===== src/rtl/spi_sclk_gen_if.sv =====
// rtl/spi_sclk_gen_if.sv - request/strobe bundle between SPI sequencer and SCLK generator
//
// Signals:
//   start         request pulse (requester -> generator)
//   div           half-period minus one (requester -> generator)
//   cpol          SCLK idle level, only when SPI_CPOL_EN is defined
//   clk_div       divided serial clock (generator -> shift stage)
//   leading_edge  first-toggle strobe of each SCLK period
//   trailing_edge second-toggle strobe of each SCLK period
//   valid_latch   byte-complete strobe
//   cs_n          active-low chip select
//   busy          transfer in progress
//   done          one-cycle completion pulse
// Optional feature macro: SPI_CPOL_EN
interface spi_sclk_gen_if #(
    parameter int DIV_W = 8
);
    logic             start;
    logic [DIV_W-1:0] div;
`ifdef SPI_CPOL_EN
    logic             cpol;
`endif
    logic             clk_div;
    logic             leading_edge;
    logic             trailing_edge;
    logic             valid_latch;
    logic             cs_n;
    logic             busy;
    logic             done;

    modport master (
        output start,
        output div,
`ifdef SPI_CPOL_EN
        output cpol,
`endif
        input  clk_div,
        input  leading_edge,
        input  trailing_edge,
        input  valid_latch,
        input  cs_n,
        input  busy,
        input  done
    );

    modport slave (
        input  start,
        input  div,
`ifdef SPI_CPOL_EN
        input  cpol,
`endif
        output clk_div,
        output leading_edge,
        output trailing_edge,
        output valid_latch,
        output cs_n,
        output busy,
        output done
    );
endinterface


===== src/rtl/spi_sclk_gen.sv =====
// rtl/spi_sclk_gen.sv - SPI serial clock, edge strobe and chip-select sequencer
//
// Ports:
//   clk   system clock, rising edge
//   rst   asynchronous active-high reset
//   bus   spi_sclk_gen_if.slave: start/div(/cpol) in; clk_div, leading_edge,
//         trailing_edge, valid_latch, cs_n, busy, done out (all registered)
// Parameters:
//   DIV_W      width of the divider value
//   DATA_BITS  SCLK periods per transfer (1..255)
// Optional feature macro: SPI_CPOL_EN (adds cpol, latched idle level)
module spi_sclk_gen #(
    parameter int DIV_W     = 8,
    parameter int DATA_BITS = 8
) (
    input  logic          clk,
    input  logic          rst,
    spi_sclk_gen_if.slave bus
);

    typedef enum logic [1:0] {
        S_IDLE,
        S_SETUP,
        S_SHIFT,
        S_HOLD
    } state_t;

    localparam logic [7:0] LAST_EDGE = 8'(DATA_BITS);

    state_t           state_q, state_d;
    logic [DIV_W-1:0] div_q, div_d;
    logic [DIV_W-1:0] cnt_q, cnt_d;
    logic [7:0]       edge_q, edge_d;
    logic             clk_div_q, clk_div_d;
    logic             le_q, le_d;
    logic             te_q, te_d;
    logic             vl_q, vl_d;
    logic             cs_n_q, cs_n_d;
    logic             busy_q, busy_d;
    logic             done_q, done_d;

    logic             idle_lvl;
    logic             start_lvl;
    logic             tc;

`ifdef SPI_CPOL_EN
    logic             cpol_q, cpol_d;
    assign idle_lvl  = cpol_q;
    assign start_lvl = bus.cpol;
`else
    assign idle_lvl  = 1'b0;
    assign start_lvl = 1'b0;
`endif

    // Terminal count of the current half period.
    assign tc = (cnt_q == div_q);

    always_ff @(posedge clk or posedge rst) begin
        if (rst) begin
            state_q   <= S_IDLE;
            div_q     <= '0;
            cnt_q     <= '0;
            edge_q    <= '0;
            clk_div_q <= 1'b0;
            le_q      <= 1'b0;
            te_q      <= 1'b0;
            vl_q      <= 1'b0;
            cs_n_q    <= 1'b1;
            busy_q    <= 1'b0;
            done_q    <= 1'b0;
`ifdef SPI_CPOL_EN
            cpol_q    <= 1'b0;
`endif
        end else begin
            state_q   <= state_d;
            div_q     <= div_d;
            cnt_q     <= cnt_d;
            edge_q    <= edge_d;
            clk_div_q <= clk_div_d;
            le_q      <= le_d;
            te_q      <= te_d;
            vl_q      <= vl_d;
            cs_n_q    <= cs_n_d;
            busy_q    <= busy_d;
            done_q    <= done_d;
`ifdef SPI_CPOL_EN
            cpol_q    <= cpol_d;
`endif
        end
    end

    always_comb begin
        state_d   = state_q;
        div_d     = div_q;
        cnt_d     = cnt_q;
        edge_d    = edge_q;
        clk_div_d = clk_div_q;
        le_d      = 1'b0;
        te_d      = 1'b0;
        vl_d      = 1'b0;
        cs_n_d    = cs_n_q;
        busy_d    = busy_q;
        done_d    = 1'b0;
`ifdef SPI_CPOL_EN
        cpol_d    = cpol_q;
`endif

        unique case (state_q)
            S_IDLE: begin
                cs_n_d    = 1'b1;
                busy_d    = 1'b0;
                clk_div_d = idle_lvl;
                // done_q marks the cycle IDLE was re-entered; a start seen
                // there is dropped so back-to-back transfers get one idle cycle.
                if (bus.start && !done_q) begin
                    state_d   = S_SETUP;
                    div_d     = bus.div;
                    cnt_d     = '0;
                    edge_d    = '0;
                    clk_div_d = start_lvl;
                    cs_n_d    = 1'b0;
                    busy_d    = 1'b1;
`ifdef SPI_CPOL_EN
                    cpol_d    = bus.cpol;
`endif
                end
            end

            S_SETUP: begin
                // End of setup coincides with the first (leading) toggle.
                if (tc) begin
                    cnt_d     = '0;
                    clk_div_d = ~clk_div_q;
                    le_d      = 1'b1;
                    state_d   = S_SHIFT;
                end else begin
                    cnt_d = cnt_q + 1'b1;
                end
            end

            S_SHIFT: begin
                if (tc) begin
                    cnt_d     = '0;
                    clk_div_d = ~clk_div_q;
                    // Toggling away from the idle level is a leading edge.
                    if (clk_div_q == idle_lvl) begin
                        le_d = 1'b1;
                    end else begin
                        te_d   = 1'b1;
                        edge_d = edge_q + 8'd1;
                        if (edge_q + 8'd1 == LAST_EDGE) begin
                            state_d = S_HOLD;
                        end
                    end
                end else begin
                    cnt_d = cnt_q + 1'b1;
                end
            end

            S_HOLD: begin
                if (tc) begin
                    cnt_d     = '0;
                    state_d   = S_IDLE;
                    cs_n_d    = 1'b1;
                    busy_d    = 1'b0;
                    done_d    = 1'b1;
                    vl_d      = 1'b1;
                    clk_div_d = idle_lvl;
                end else begin
                    cnt_d = cnt_q + 1'b1;
                end
            end

            default: begin
                state_d = S_IDLE;
            end
        endcase
    end

    assign bus.clk_div       = clk_div_q;
    assign bus.leading_edge  = le_q;
    assign bus.trailing_edge = te_q;
    assign bus.valid_latch   = vl_q;
    assign bus.cs_n          = cs_n_q;
    assign bus.busy          = busy_q;
    assign bus.done          = done_q;

endmodule


===== src/flat_wrapper.sv =====
// flat-port wrapper written by rule: the top's interface ports become plain ports
module spi_sclk_gen_flat 
#(
    parameter int DIV_W     = 8,
    parameter int DATA_BITS = 8
)
  (clk, rst, bus_start, bus_div, bus_clk_div, bus_leading_edge, bus_trailing_edge, bus_valid_latch, bus_cs_n, bus_busy, bus_done);
  spi_sclk_gen_if #(.DIV_W(DIV_W)) bus_i ();
  input  logic clk;
  input  logic rst;
  input wire logic [$bits(bus_i.start)-1:0] bus_start;
  input wire logic [$bits(bus_i.div)-1:0] bus_div;
  output wire logic [$bits(bus_i.clk_div)-1:0] bus_clk_div;
  output wire logic [$bits(bus_i.leading_edge)-1:0] bus_leading_edge;
  output wire logic [$bits(bus_i.trailing_edge)-1:0] bus_trailing_edge;
  output wire logic [$bits(bus_i.valid_latch)-1:0] bus_valid_latch;
  output wire logic [$bits(bus_i.cs_n)-1:0] bus_cs_n;
  output wire logic [$bits(bus_i.busy)-1:0] bus_busy;
  output wire logic [$bits(bus_i.done)-1:0] bus_done;
  assign bus_i.start = bus_start;
  assign bus_i.div = bus_div;
  assign bus_clk_div = bus_i.clk_div;
  assign bus_leading_edge = bus_i.leading_edge;
  assign bus_trailing_edge = bus_i.trailing_edge;
  assign bus_valid_latch = bus_i.valid_latch;
  assign bus_cs_n = bus_i.cs_n;
  assign bus_busy = bus_i.busy;
  assign bus_done = bus_i.done;
  spi_sclk_gen #(.DIV_W(DIV_W), .DATA_BITS(DATA_BITS)) u_core (.clk(clk), .rst(rst), .bus(bus_i));
endmodule

===== config.mk =====
export PLATFORM = ihp-sg13g2
export DESIGN_NAME = spi_sclk_gen_flat
export DESIGN_NICKNAME = d
export VERILOG_FILES = /design/src/rtl/spi_sclk_gen_if.sv /design/src/rtl/spi_sclk_gen.sv /design/src/flat_wrapper.sv
export SDC_FILE = /design/constraint.sdc
export NUM_CORES = 1
export LEC_CHECK = 0
export ABC_AREA = 1
export BUFFER_PORTS_ARGS = -buffer_cell sg13g2_buf_2
export CELL_PAD_IN_SITES_DETAIL_PLACEMENT = 0
export CELL_PAD_IN_SITES_GLOBAL_PLACEMENT = 1
export CORE_ASPECT_RATIO = 1.5
export CORE_MARGIN = 25
export CORE_UTILIZATION = 40
export CTS_CLUSTER_DIAMETER = 120
export CTS_CLUSTER_SIZE = 4
export DETAILED_ROUTE_END_ITERATION = 7
export PLACE_DENSITY_LB_ADDON = 0.1
export SLEW_MARGIN = 30
export SYNTH_ARGS = -nofsm -noshare
export SYNTH_HDL_FRONTEND = slang
export SYNTH_SLANG_ARGS = --single-unit

===== constraint.sdc =====
create_clock -name clk -period 1.05 [get_ports clk]
set_input_delay 0.2625 -clock clk [delete_from_list [all_inputs] [get_ports clk]]
set_output_delay 0.2625 -clock clk [all_outputs]
set_load 0.02 [all_outputs]

### Word level (Yosys, flattened, before mapping)

Cells that the tools add are included.

| storage, ports and cells | value |
|---|---|
| register bits after elaboration | 32 |
| word-level logic and storage cells | 66 |
| bits of input ports | 11 |

| operators by class | value |
|---|---|
| muxes and demuxes | 29 |
| add/sub/neg operators | 2 |
| reduce and logical (&&, ||, !) cells | 12 |
| equal/unequal tests | 12 |
| bitwise gates (word level) | 1 |

Operators by type and width:

| cell | count |
|---|---|
| $mux 8 | 4 |
| $pmux 8 s2 | 2 |
| $add 8x1->8 const B | 2 |
| $ne 2x1->1 const B | 7 |
| $mux 1 | 12 |
| $mux 2 | 6 |
| $eq 8x4->1 const B | 1 |
| $eq 8x8->1 | 1 |
| $pmux 2 s4 | 1 |
| $pmux 1 s2 | 3 |
| $reduce_and 2->1 | 3 |
| $reduce_and 6->1 | 1 |
| $eq 2x2->1 const B | 2 |
| $reduce_and 4->1 | 1 |
| $reduce_bool 2->1 | 2 |
| $pmux 1 s3 | 1 |
| $reduce_or 3->1 | 1 |
| $eq 2x1->1 const B | 1 |
| $logic_not 2->1 | 1 |
| $reduce_or 2->1 | 1 |
| $logic_and 1x1->1 | 1 |
| $logic_not 1->1 | 1 |
| $not 1->1 | 1 |

### Depth between registers and ports, before layout

Gate-level depths: netlist of run 1.

| logic depth | value |
|---|---|
| depth in word-level cells | 6 |
| mapped depth | 10 |
| depth with buffers taken out | 10 |

### Least setup slack after synthesis of run 1

No wires, ideal clock.

| timing path | value |
|---|---|
| path kind | register to register |
| from | register u_core.cnt_q[3] |
| to | register u_core.edge_q[1] |
| arrival | 0.875 ns |
| stages on the path, launching flop included | 11 |
| period minus slack after synthesis | 0.996 ns |
| path slack | 0.054 ns |
| library setup time | 0.121 ns |
| data required time | 0.929 ns |
| cells stage by stage | dfrbpq_1 -> xnor2_1 -> nand2_1 -> nor2_2 -> nand2_2 -> nor2_2 -> nand2_2 -> nand2_2 -> buf_8 -> a21oi_1 -> nor2_1 |

| on the way | value |
|---|---|
| word-level cells in the longest chain between the ends | 3 |

RTL lines:

| item | line | source |
|---|---|---|
| from (decl) | spi_sclk_gen.sv:32 | `logic [DIV_W-1:0] cnt_q, cnt_d;` |
| from (signal assigned) | spi_sclk_gen.sv:77 | `cnt_q <= cnt_d;` |
| $eq 8x8->1 | spi_sclk_gen.sv:56 | `assign tc = (cnt_q == div_q);` |
| $ne 2x1->1 (no source line) | - |  |
| $reduce_and 4->1 (no source line) | - |  |
| to (signal assigned) | spi_sclk_gen.sv:78 | `edge_q <= edge_d;` |
| to (decl) | spi_sclk_gen.sv:33 | `logic [7:0] edge_q, edge_d;` |

No other way between the ends.
A chain may end at the register's enable or synchronous reset.

### Worst setup path after layout of run 1

| timing path | value |
|---|---|
| from | register u_core.cnt_q[0] |
| to | register u_core.edge_q[1] |

The elaborated chain is that of the path after synthesis.

==> summary.txt, run 1 <==
Outcome
  • Status: finished with violations
  • Violated checks: negative setup slack

Route
  • Final WL: 5380 µm
  • DR DRC count: 0
  • DRT Metal2 WL: 3493 µm
  • Metal3 wire length: 1847 µm
  • DRT Pass-1 Iters: 4
  • DR vias/cell: 5.420
  • Antenna Nets Post-Route: 0
  • Routed Metal4 length: 39 µm
  • Drt wl/cell: 22.14 µm
  • Starting DRC count in detailed routing: 84
  • Vias: 1317

Clock tree
  • Clock Sinks: 32
  • TritonCTS buffer count: 9
  • Number of H-tree levels: 3
  • Reg clk slew, reported paths: 0.04 ns
  • Max Buffers Root-to-Sink: 2
  • Root Driver: buf_4
  • Clock latency on the worst-skew pair: 0.23 ns
  • CTS tree: done

Timing
  • Final Hold Viols: 0
  • Final max-slew violation count: 0
  • Hold slack final: 0.2289 ns
  • Slew at the pin closest to its max-slew limit: 0.2306 ns
  • Final min period: 1.080 ns
  • Pins over their fanout limit: 0
  • Slew margin rel.: 90.81%
  • Final Skew: 0.003418 ns
  • Max Clk Rate: 926.0 MHz
  • RSZ-0062 raised after global routing: yes
  • Setup-failing EPs final: 5
  • Slack of the critical path: -0.02989 ns
  • Setup TNS: -0.05892 ns
  • Period Utilization, post-route: 102.8%

Logic synthesis
  • XOR/XNOR share of the synthesized area: 4.046%
  • Warnings, synthesis: 1
  • Compound-gate portion of the synthesized area: 5.373%
  • Simple-gate share of the synthesized area: 24.78%
  • Area contributors post-synth: dfrbpq_1, nor2_1, nand2_1
  • Dominant cell type by area after synthesis: dfrbpq_1
  • Multiplexer share of the synthesized area: 5.057%
  • Unique masters post-synth: 21
  • Largest family of logic cells by synthesized area: simple AND/OR/NAND/NOR gates
  • Top_reg_cell synth: dfrbpq_1
  • Post-synth top area share: 54.61%
  • Cells after Synth: 179
  • Sequential-to-total area share from yosys stat: 54.61%
  • Mapped Area: 0.002870 mm²
  • #FFs+latches synth: 32
  • Mean Syn Cell Area: 16.04 µm²
  • Syn Nets: 190

Pwr
  • Power density cells: 1209 mW/mm²
  • Combinational power share: 31.1%
  • Sw Share: 26.90%
  • Switching power total: 1.159 mW
  • VDD IR max: 5.644 mV
  • Clk pwr share: 13.9%
  • Seq pwr share: 55.0%
  • Internal power: 3.148 mW
  • Leakage: 231.3 nW

Global routing
  • Initial antenna violation count: 0
  • Largest net degree at the start of global routing: 9
  • Vias in the first global route: 1373
  • Total gr overflow: 0
  • Global-route wire length before repair: 8769 µm
  • Gr usage total: 4.441%

Worst hold path
  • Hold WC Path Type: primary input to flop

Setup path
  • Critical Path AT: 1.19 ns
  • CP Class: flop to flop
  • Worst path max stage delay: 0.19 ns
  • Crit-path max FO: 4
  • Req. time, crit path: 1.16 ns
  • Worst setup SP type: flop
  • WP buf/inv: 1
  • Worst setup EP type: flop
  • Highest-delay cell along the critical path: dfrbpq_2
  • Crit-path cells: xnor2_1, nand2_2, nor2_2, nand2_2, nor2_2, nand2_2, buf_2, o21ai_1, nor2_2
  • Delay-heaviest family, CP: simple AND/OR/NAND/NOR gates

Die
  • Die height: 153.8 µm
  • Initial Utilization: 40.97%
  • Die X: 119.2 µm
  • # IOs: 18
  • Die Area: 0.01832 mm²
  • Well Taps: 0
  • FP Rows: 27
  • Core Region: 0.007005 mm²

Cells and area
  • Area delta synth->final: 24.15%
  • Share of layout cells above drive strength 1: 30.86%
  • Commonest non-fill, non-tap cell in the layout: buf_1
  • Antenna fix cells: 0
  • NumNets Final: 256
  • Fill count: 427
  • Fin util: 50.87%
  • Commonest non-fill, non-tap cells in the layout: buf_1, buf_2, inv_1, nor2_1, dfrbpq_1

Placement
  • HPWL Detailed: 4111 µm
  • PortBufs: 17
  • RePlAce Congestion: 0.4726

Job
  • Max-Cap Viols: 0
==> path summary, 6_finish.rpt <==
kind	startpoint	to	slack, ns	cells after the start
worst max register to register	u_core.cnt_q[0]$_DFFE_PP0P_	u_core.edge_q[1]$_DFFE_PP0P_	-0.03	9
worst min-delay path	bus_div[6]	u_core.div_q[6]$_DFFE_PP0P_	0.23	2
min in group asynchronous	rst	u_core.div_q[3]$_DFFE_PP0P_	0.38	2
worst min register to register	u_core.edge_q[5]$_DFFE_PP0P_	u_core.edge_q[5]$_DFFE_PP0P_	0.30	2
worst max-delay path	u_core.cnt_q[0]$_DFFE_PP0P_	u_core.edge_q[1]$_DFFE_PP0P_	-0.03	9
max in group asynchronous	rst	u_core.edge_q[3]$_DFFE_PP0P_	0.41	3
==> state kept, by name, summed over array words and instances, names as in the netlist <==
name,count
u_core.bus.busy,1
u_core.bus.clk_div,1
u_core.bus.cs_n,1
u_core.bus.leading_edge,1
u_core.bus.trailing_edge,1
u_core.div_q,8
u_core.edge_q,8
u_core.cnt_q,8
u_core.state_q,2
u_core.bus.valid_latch,1
==> power by group through the flow <==
| stage | clock network [mW] | registers [mW] | logic [mW] |
|---|---|---|---|
| 3_5_place_dp | 0 | 2.36 | 1.18 |
| 4_1_cts | 0.608 | 2.35 | 1.28 |
| 6_report | 0.600 | 2.37 | 1.34 |
| 5_1_grt | 0.662 | 2.40 | 1.49 |
| 3_3_place_gp | 0 | 2.36 | 1.16 |
| 2_1_floorplan | 0 | 2.36 | 0.756 |
==> synthesized netlist by cell type, types with 2 or more instances <==
cell and n:
nor2_1 26, mux2_1 8, nor3_1 9, nor2b_1 5
a21oi_1 11, o21ai_1 6, buf_1 2, nand3_1 10
nand2_1 25, xnor2_1 8, dfrbpq_1 32, nand2_2 3
nor2_2 3, inv_1 24
==> per-stage QoR <==
| step | setup slack [ns] | power, mW | std cells | cell area [µm²] |
|---|---|---|---|---|
| global route | -0.1201 | 4.554 | 243 | 3563 |
| CTS | -0.04479 | 4.244 | 242 | 3498 |
| detailed placement | -0.05876 | 3.538 | 224 | 3255 |
| global placement | -0.02883 | 3.511 | 224 | 3255 |
| finish | -0.02989 | 4.307 | 243 | 3563 |
| floorplan | 0.02564 | 3.111 | 179 | 2870 |
==> layout make-up <==
| class | count | area [µm²] | area share (%) |
|---|---|---|---|
| repair buffers | 58 | 499.0 | 14.00 |
| flip-flops and latches | 32 | 1589 | 44.60 |
| inverters | 25 | 143.3 | 4.022 |
| multi-input cells | 119 | 1201 | 33.71 |
| clock buffers | 9 | 130.6 | 3.666 |
==> metal layers <==
| layer | vias up | global-route usage (%) | share of wire (%) |
|---|---|---|---|
| Metal5 | - | 0 | 0 |
| Metal4 | 0 | 0 | 0.72 |
| Metal3 | 11 | 5.671 | 34 |
| Metal2 | 578 | 12.91 | 65 |
| Metal1 | 728 | - | - |
==> cell families (layout without fill, tap and decap cells) <==
logic type      count (synthesis)  after routing
xor+xnor                        8              8
mux                             8              8
buf+inv                        28             92
flops                          32             32
simple gates                   86             86
compound gates                 17             17
==> what timing repair did <==
action,CTS,global route
resized for setup,15,19
pin swaps,13,14
setup endpoints to repair,17,18
hold buffers,0,0
setup buffers,9,2
Note: power is estimated with default switching activity, not from simulation.
==> run 2: changes to the inputs <==
- BUFFER_PORTS_ARGS: -buffer_cell sg13g2_buf_2 -> -buffer_cell sg13g2_buf_4
==> run 2 against run 1 <==
Against the previous run: the flow still finishes with violations (negative setup slack); routed wire length rose by 0.11%; sequential power is essentially flat; largest cell class unchanged; sequential share of layout area decreased by 2.8 points; critical endpoint is now u_core.state_q[0]$_DFFE_PP0P_; combinational power up 6%; clock skew about the same; clock power hardly changed.
==> summary.txt, run 2 (synthesis results as in run 1) <==
Outcome
  • Status: finished with violations
  • Violated checks: negative setup slack

Setup path
  • Most common cell on crit path: nand3_1
  • Delay-heaviest family, CP: simple AND/OR/NAND/NOR gates
  • Worst setup SP type: flop
  • Worst setup EP type: flop
  • CP Class: flop to flop
  • Worst Setup EP: u_core.state_q[0]$_DFFE_PP0P_
  • Worst path depth: 8 (-1)
  • Req. time, crit path: 1.17 ns (about the same)
  • Crit-path max FO: 3 (-1)
  • Crit-path cells: nand3_1, nor3_2, buf_1, nand3_1, nand3_1, nand3_1, nor2b_1, nor2_1
  • R2R Setup Slk: -0.06 ns (-0.03 ns)
  • WP buf/inv: 1 (unchanged)
  • Worst path max stage delay: 0.20 ns (about the same)
  • Worst Setup SP: u_core.edge_q[1]$_DFFE_PP0P_
  • Critical Path AT: 1.23 ns (+0.04 ns)
  • Worst R2R Path Depth: 8 (-1)
  • Reg-to-reg critical path endpoint: u_core.state_q[0]$_DFFE_PP0P_
  • FF-to-FF Start: u_core.edge_q[1]$_DFFE_PP0P_
  • Highest-delay cell along the critical path: dfrbpq_2

Global routing
  • Vias in the first global route: 1369 (-0.29%)
  • Initial antenna violation count: 0 (unchanged)
  • Gr usage total: 4.508% (+0.067 points)
  • Total gr overflow: 0 (unchanged)
  • Largest net degree at the start of global routing: 9 (unchanged)
  • Global-route wire length before repair: 8712 µm (-0.65%)

Clock tree
  • Root Driver: buf_4
  • TritonCTS buffer count: 9 (unchanged)
  • Clock Sinks: 32 (unchanged)
  • Number of H-tree levels: 3 (unchanged)
  • Max Buffers Root-to-Sink: 2 (unchanged)
  • Reg clk slew, reported paths: 0.04 ns (about the same)
  • CTS tree: done
  • CTS Hold Buffers Added: 0 (unchanged)
  • Clock latency on the worst-skew pair: 0.23 ns (about the same)

Route
  • DR DRC count: 0 (unchanged)
  • Final WL: 5386 µm (+0.11%)
  • Metal3 wire length: 1806 µm (-2.2%)
  • Starting DRC count in detailed routing: 62 (-26%)
  • DRT Pass-1 Iters: 4 (unchanged)
  • DR vias/cell: 5.335 (-1.6%)
  • Drt wl/cell: 21.72 µm (-1.9%)
  • Vias: 1323 (+0.46%)
  • Routed Metal4 length: 63 µm (+62%)
  • DRT Metal2 WL: 3516 µm (+0.66%)
  • Antenna Nets Post-Route: 0 (unchanged)

Pwr
  • Sw Share: 26.13% (-0.77 points)
  • Switching power total: 1.148 mW (-0.93%)
  • Clk pwr share: 13.6% (-0.3 points)
  • Power density cells: 1160 mW/mm² (-4.0%)
  • Leakage: 222.5 nW (-3.8%)
  • Internal power: 3.244 mW (+3.0%)
  • Combinational power share: 32.3% (+1.2 points)
  • VDD IR max: 7.049 mV (+25%)
  • Seq pwr share: 54.1% (-0.9 points)

Placement
  • PortBufs: 17 (unchanged)
  • Placed cells: 231 (+3.1%)
  • HPWL Detailed: 4139 µm (+0.68%)
  • RePlAce Congestion: 0.4749 (+0.49%)

Die
  • Well Taps: 0 (unchanged)
  • Core Region: 0.007005 mm² (unchanged)
  • Initial Utilization: 40.97% (unchanged)
  • # IOs: 18 (unchanged)
  • Die height: 153.8 µm (unchanged)
  • Die Area: 0.01832 mm² (unchanged)
  • Die X: 119.2 µm (unchanged)
  • FP Rows: 27 (unchanged)

Cells and area
  • Area delta synth->final: 31.92%
  • Largest registers: u_core.cnt_q: 8 flops, u_core.div_q: 8 flops, u_core.edge_q: 8 flops
  • NumNets Final: 261 (+2.0%)
  • Antenna fix cells: 0 (unchanged)
  • Commonest non-fill, non-tap cell in the layout: buf_1
  • Layout Cells excl Fill: 248 (+2.1%)
  • Fill count: 407 (-4.7%)
  • Share of layout cells above drive strength 1: 31.05% (+0.18 points)
  • Multi-input gate area: 0.001207 mm² (+0.45%)
  • FF+latch area: 0.001582 mm² (-0.46%)
  • Commonest non-fill, non-tap cells in the layout: buf_1, buf_4, dfrbpq_1, inv_1, nand2_1

Timing
  • Slack of the critical path: -0.06111 ns (-0.03122 ns)
  • Slew at the pin closest to its max-slew limit: 0.1705 ns (-0.06001 ns)
  • Final Skew: 0.003731 ns (+0.0003130 ns)
  • Hold slack final: 0.2264 ns (-0.002462 ns)
  • Setup TNS: -0.2161 ns (-0.1572 ns)
  • Final min period: 1.111 ns (+0.03122 ns)
  • Setup-failing EPs final: 11 (+6)
  • Final max-slew violation count: 0 (unchanged)
  • Max Clk Rate: 900.0 MHz (-2.8%)
  • RSZ-0062 raised after global routing: yes
  • Slew margin rel.: 93.20% (+2.4 points)
  • Pins over their fanout limit: 0 (unchanged)
  • Final Hold Viols: 0 (unchanged)
  • Period Utilization, post-route: 105.8% (+3.0 points)

Job
  • Max-Cap Viols: 0 (unchanged)

Worst hold path
  • Worst hold stages: 2 (unchanged)
  • Hold WC Path Type: primary input to flop
## run 2: cell count changes in the layout (fill, tap and decap cells not counted), sizes merged
| cell | delta |
|---|---|
| buf | +5 |
## run 2: layer usage
layer	GRT usage, %	share of wire [%]
Metal2	13.55	65
Metal5	0	0
Metal3	5.414	34
Metal4	0	1.2
## run 2: how the worst min path moves through the flow
stage / slack, ns / from / end
after floorplan: 0.27 / u_core.edge_q[5]$_DFFE_PP0P_ / u_core.edge_q[5]$_DFFE_PP0P_
final: 0.23 / bus_div[2] / u_core.div_q[2]$_DFFE_PP0P_
after global routing: 0.20 / bus_div[1] / u_core.div_q[1]$_DFFE_PP0P_
after global placement: 0.28 / u_core.edge_q[2]$_DFFE_PP0P_ / u_core.edge_q[2]$_DFFE_PP0P_
after CTS: 0.22 / bus_div[0] / u_core.div_q[0]$_DFFE_PP0P_
after detailed placement: 0.29 / u_core.edge_q[5]$_DFFE_PP0P_ / u_core.edge_q[5]$_DFFE_PP0P_
## run 2: final cells by class
cell class                      count  share of cell area (%)
Sequential cell                    32                   41.78
Clock buffer                        9                   3.450
Inverter                           25                   3.881
Timing Repair Buffer               63                   19.02
Multi-Input combinational cell    119                   31.86
## run 2: power groups by stage
| stage | sequential (mW) | clock [mW] | combinational [mW] |
|---|---|---|---|
| CTS | 2.36 | 0.608 | 1.30 |
| finish | 2.38 | 0.598 | 1.42 |
| floorplan | 2.36 | 0 | 0.756 |
| global placement | 2.35 | 0 | 1.22 |
| global route | 2.42 | 0.672 | 1.57 |
| detailed placement | 2.36 | 0 | 1.22 |
## run 2: repair_timing
item | 4_1_cts | 5_1_grt
endpoints found under the setup margin | 18 | 22
pin swaps | 5 | 11
resized for setup | 14 | 25
setup buffers | 4 | 4
## run 2: stage by stage
| step | cell area [µm²] | worst slack (ns) | utilization [%] | total power [mW] |
|---|---|---|---|---|
| 2_1_floorplan | 2870 | 0.02564 | - | 3.111 |
| 3_3_place_gp | 3429 | -0.02225 | 48.95 | 3.572 |
| 3_5_place_dp | 3429 | -0.04340 | 48.95 | 3.585 |
| 4_1_cts | 3649 | -0.02876 | 52.09 | 4.267 |
| 5_1_grt | 3787 | -0.1198 | 54.05 | 4.654 |
| 6_report | 3787 | -0.06111 | 54.05 | 4.392 |
==> run 3: changes to the inputs <==
- CORE_UTILIZATION: 40 -> 41
==> run 3 against run 2 <==
Against the previous run: the run still ends with negative setup slack unresolved; setup slack improved by 0.036 ns; die area down 1.5%; flip-flop and latch count stayed put; design area shrank 2.5%; critical path depth is 1 higher; maximum frequency is 3.3% higher; cell count fell by 0.81%; sequential power about the same; routed wire length about the same; via count rose by 1.5%; largest power group unchanged.
==> summary.txt, run 3 (synthesis results as in run 1) <==
Setup path
  • Highest-delay cell along the critical path: dfrbpq_1
  • Worst setup SP type: flop
  • Most common cell on crit path: nand2_1
  • CP Class: flop to flop
  • Critical Path AT: 1.18 ns (-0.05 ns)
  • Req. time, crit path: 1.15 ns (-0.02 ns)
  • Crit-path cells: nand3_1, nor3_2, inv_2, nand2b_1, nand3_1, nand2_1, nor2_2, nand2_1, nand2_1
  • Crit-path max FO: 3 (unchanged)
  • Worst path max stage delay: 0.19 ns (about the same)
  • Worst setup EP type: flop

Cells and area
  • Fill count: 385 (-5.4%)
  • Area delta synth->final: 28.57%
  • Commonest non-fill, non-tap cell in the layout: buf_1
  • Largest registers: u_core.cnt_q: 8 flops, u_core.div_q: 8 flops, u_core.edge_q: 8 flops
  • Antenna fix cells: 0 (unchanged)
  • Commonest non-fill, non-tap cells in the layout: buf_1, buf_4, dfrbpq_1, inv_1, nor2_1
  • NumNets Final: 259 (-0.77%)
  • Share of layout cells above drive strength 1: 27.64% (-3.4 points)

Clock tree
  • Max Buffers Root-to-Sink: 2 (unchanged)
  • CTS Hold Buffers Added: 0 (unchanged)
  • Reg clk slew, reported paths: 0.04 ns (about the same)
  • Number of H-tree levels: 3 (unchanged)
  • Clock Sinks: 32 (unchanged)
  • Clock latency on the worst-skew pair: 0.22 ns (about the same)
  • TritonCTS buffer count: 9 (unchanged)
  • CTS tree: done
  • Root Driver: buf_4

Timing
  • Slack of the critical path: -0.02511 ns (+0.03600 ns)
  • Final Skew: 0.004839 ns (+0.001108 ns)
  • Hold slack final: 0.2345 ns (+0.008070 ns)
  • RSZ-0062 raised after global routing: yes
  • Pins over their fanout limit: 0 (unchanged)
  • Final Hold Viols: 0 (unchanged)
  • Period Utilization, post-route: 102.4% (-3.4 points)
  • Final min period: 1.075 ns (-0.03600 ns)
  • Slew at the pin closest to its max-slew limit: 0.2375 ns (+0.06697 ns)
  • Max Clk Rate: 930.1 MHz (+3.3%)
  • Final max-slew violation count: 0 (unchanged)
  • Setup-failing EPs final: 8 (-3)
  • Slew margin rel.: 90.53% (-2.7 points)

Route
  • Vias: 1343 (+1.5%)
  • DRT Pass-1 Iters: 6 (+2)
  • Final WL: 5382 µm (about the same)
  • Antenna Nets Post-Route: 0 (unchanged)
  • Starting DRC count in detailed routing: 68 (+9.7%)
  • Drt wl/cell: 21.88 µm (+0.74%)
  • DR vias/cell: 5.459 (+2.3%)
  • DR DRC count: 0 (unchanged)

Die
  • # IOs: 18 (unchanged)
  • Die height: 152.5 µm (-0.83%)
  • Core Region: 0.006652 mm² (-5.1%)
  • Die X: 118.3 µm (-0.71%)
  • Die Area: 0.01804 mm² (-1.5%)
  • FP Rows: 26 (-3.7%)
  • Initial Utilization: 43.15% (+2.2 points)
  • Well Taps: 0 (unchanged)

Pwr
  • Leakage: 204.5 nW (-8.1%)
  • Seq pwr share: 55.2% (+1.1 points)
  • Power density cells: 1163 mW/mm² (+0.27%)
  • Combinational power share: 31.2% (-1.1 points)
  • Clk pwr share: 13.7% (about the same)
  • Sw Share: 26.25% (+0.12 points)
  • VDD IR max: 7.648 mV (+8.5%)
  • Switching power total: 1.127 mW (-1.8%)
  • Internal power: 3.165 mW (-2.4%)

Outcome
  • Violated checks: negative setup slack
  • Status: finished with violations

Global routing
  • Total gr overflow: 0 (unchanged)
  • Gr usage total: 4.327% (-0.18 points)
  • Largest net degree at the start of global routing: 9 (unchanged)
  • Global-route wire length before repair: 8395 µm (-3.6%)
  • Initial antenna violation count: 0 (unchanged)
  • Vias in the first global route: 1328 (-3.0%)

Job
  • Max-Cap Viols: 0 (unchanged)

Placement
  • PortBufs: 17 (unchanged)
  • Place WS: -0.04813 ns (-0.004731 ns)
  • HPWL Detailed: 4142 µm (about the same)
  • RePlAce Congestion: 0.4834 (+1.8%)

Worst hold path
  • Hold WC Path Type: primary input to flop
-- run 3: cell type report --
class                   count  area (µm²)  share of cell area (%)
flip-flops and latches     32        1580                   42.82
clock buffers               9       130.6                   3.540
repair buffers             61       644.1                   17.45
inverters                  25       141.5                   3.835
multi-input cells         119        1194                   32.35
-- run 3: per-layer routing --
metal	track usage [%]	up-vias	wire, µm
Metal4	0	0	66
Metal5	0	-	0
Metal2	12.58	587	3440
Metal1	-	734	-
Metal3	5.522	22	1875
-- run 3: path summary, 6_finish.rpt --
path                                         startpoint                            endpoint  slack (ns)  cells after the start
max                        u_core.edge_q[0]$_DFFE_PP0P_       u_core.state_q[1]$_DFFE_PP0P_       -0.03                      9
min                                          bus_div[1]         u_core.div_q[1]$_DFFE_PP0P_        0.23                      2
max reg2reg                u_core.edge_q[0]$_DFFE_PP0P_       u_core.state_q[1]$_DFFE_PP0P_       -0.03                      9
min reg2reg                u_core.edge_q[1]$_DFFE_PP0P_        u_core.edge_q[1]$_DFFE_PP0P_        0.29                      2
max in group asynchronous                           rst       u_core.state_q[1]$_DFFE_PP0P_        0.40                      3
min in group asynchronous                           rst  u_core.bus.trailing_edge$_DFF_PP0_        0.34                      2
-- run 3: power by group through the flow --
| stage | Sequential (mW) | Combinational, mW | Clock [mW] |
|---|---|---|---|
| 6_report | 2.37 | 1.34 | 0.587 |
| 5_1_grt | 2.40 | 1.50 | 0.664 |
| 4_1_cts | 2.36 | 1.26 | 0.607 |
| 3_5_place_dp | 2.36 | 1.20 | 0 |
| 3_3_place_gp | 2.35 | 1.18 | 0 |
| 2_1_floorplan | 2.36 | 0.756 | 0 |
-- run 3: critical path, delay by kind of cell (launching register included) --
family	cells	cell delay (ns)
AND/OR/NAND/NOR	8	0.70
flip-flops	1	0.19
buffers and inverters	1	0.07
-- run 3: per-stage QoR --
| stage | instance area (µm²) | setup TNS [ns] | total power [mW] | instances | util, % |
|---|---|---|---|---|---|
| 2_1_floorplan | 2870 | 0 | 3.111 | 179 | - |
| 3_3_place_gp | 3395 | -0.06217 | 3.534 | 230 | 51.04 |
| 3_5_place_dp | 3395 | -0.2662 | 3.561 | 230 | 51.04 |
| 4_1_cts | 3589 | -0.1257 | 4.230 | 241 | 53.96 |
| 5_1_grt | 3690 | -1.632 | 4.570 | 246 | 55.48 |
| 6_report | 3690 | -0.1035 | 4.292 | 246 | 55.48 |
-- run 3: what timing repair did --
action                     CTS  global route
gates resized for setup     12            17
setup buffers                2             5
pin swaps                    7            14
gates cloned                 0             0
setup endpoints to repair   16            19
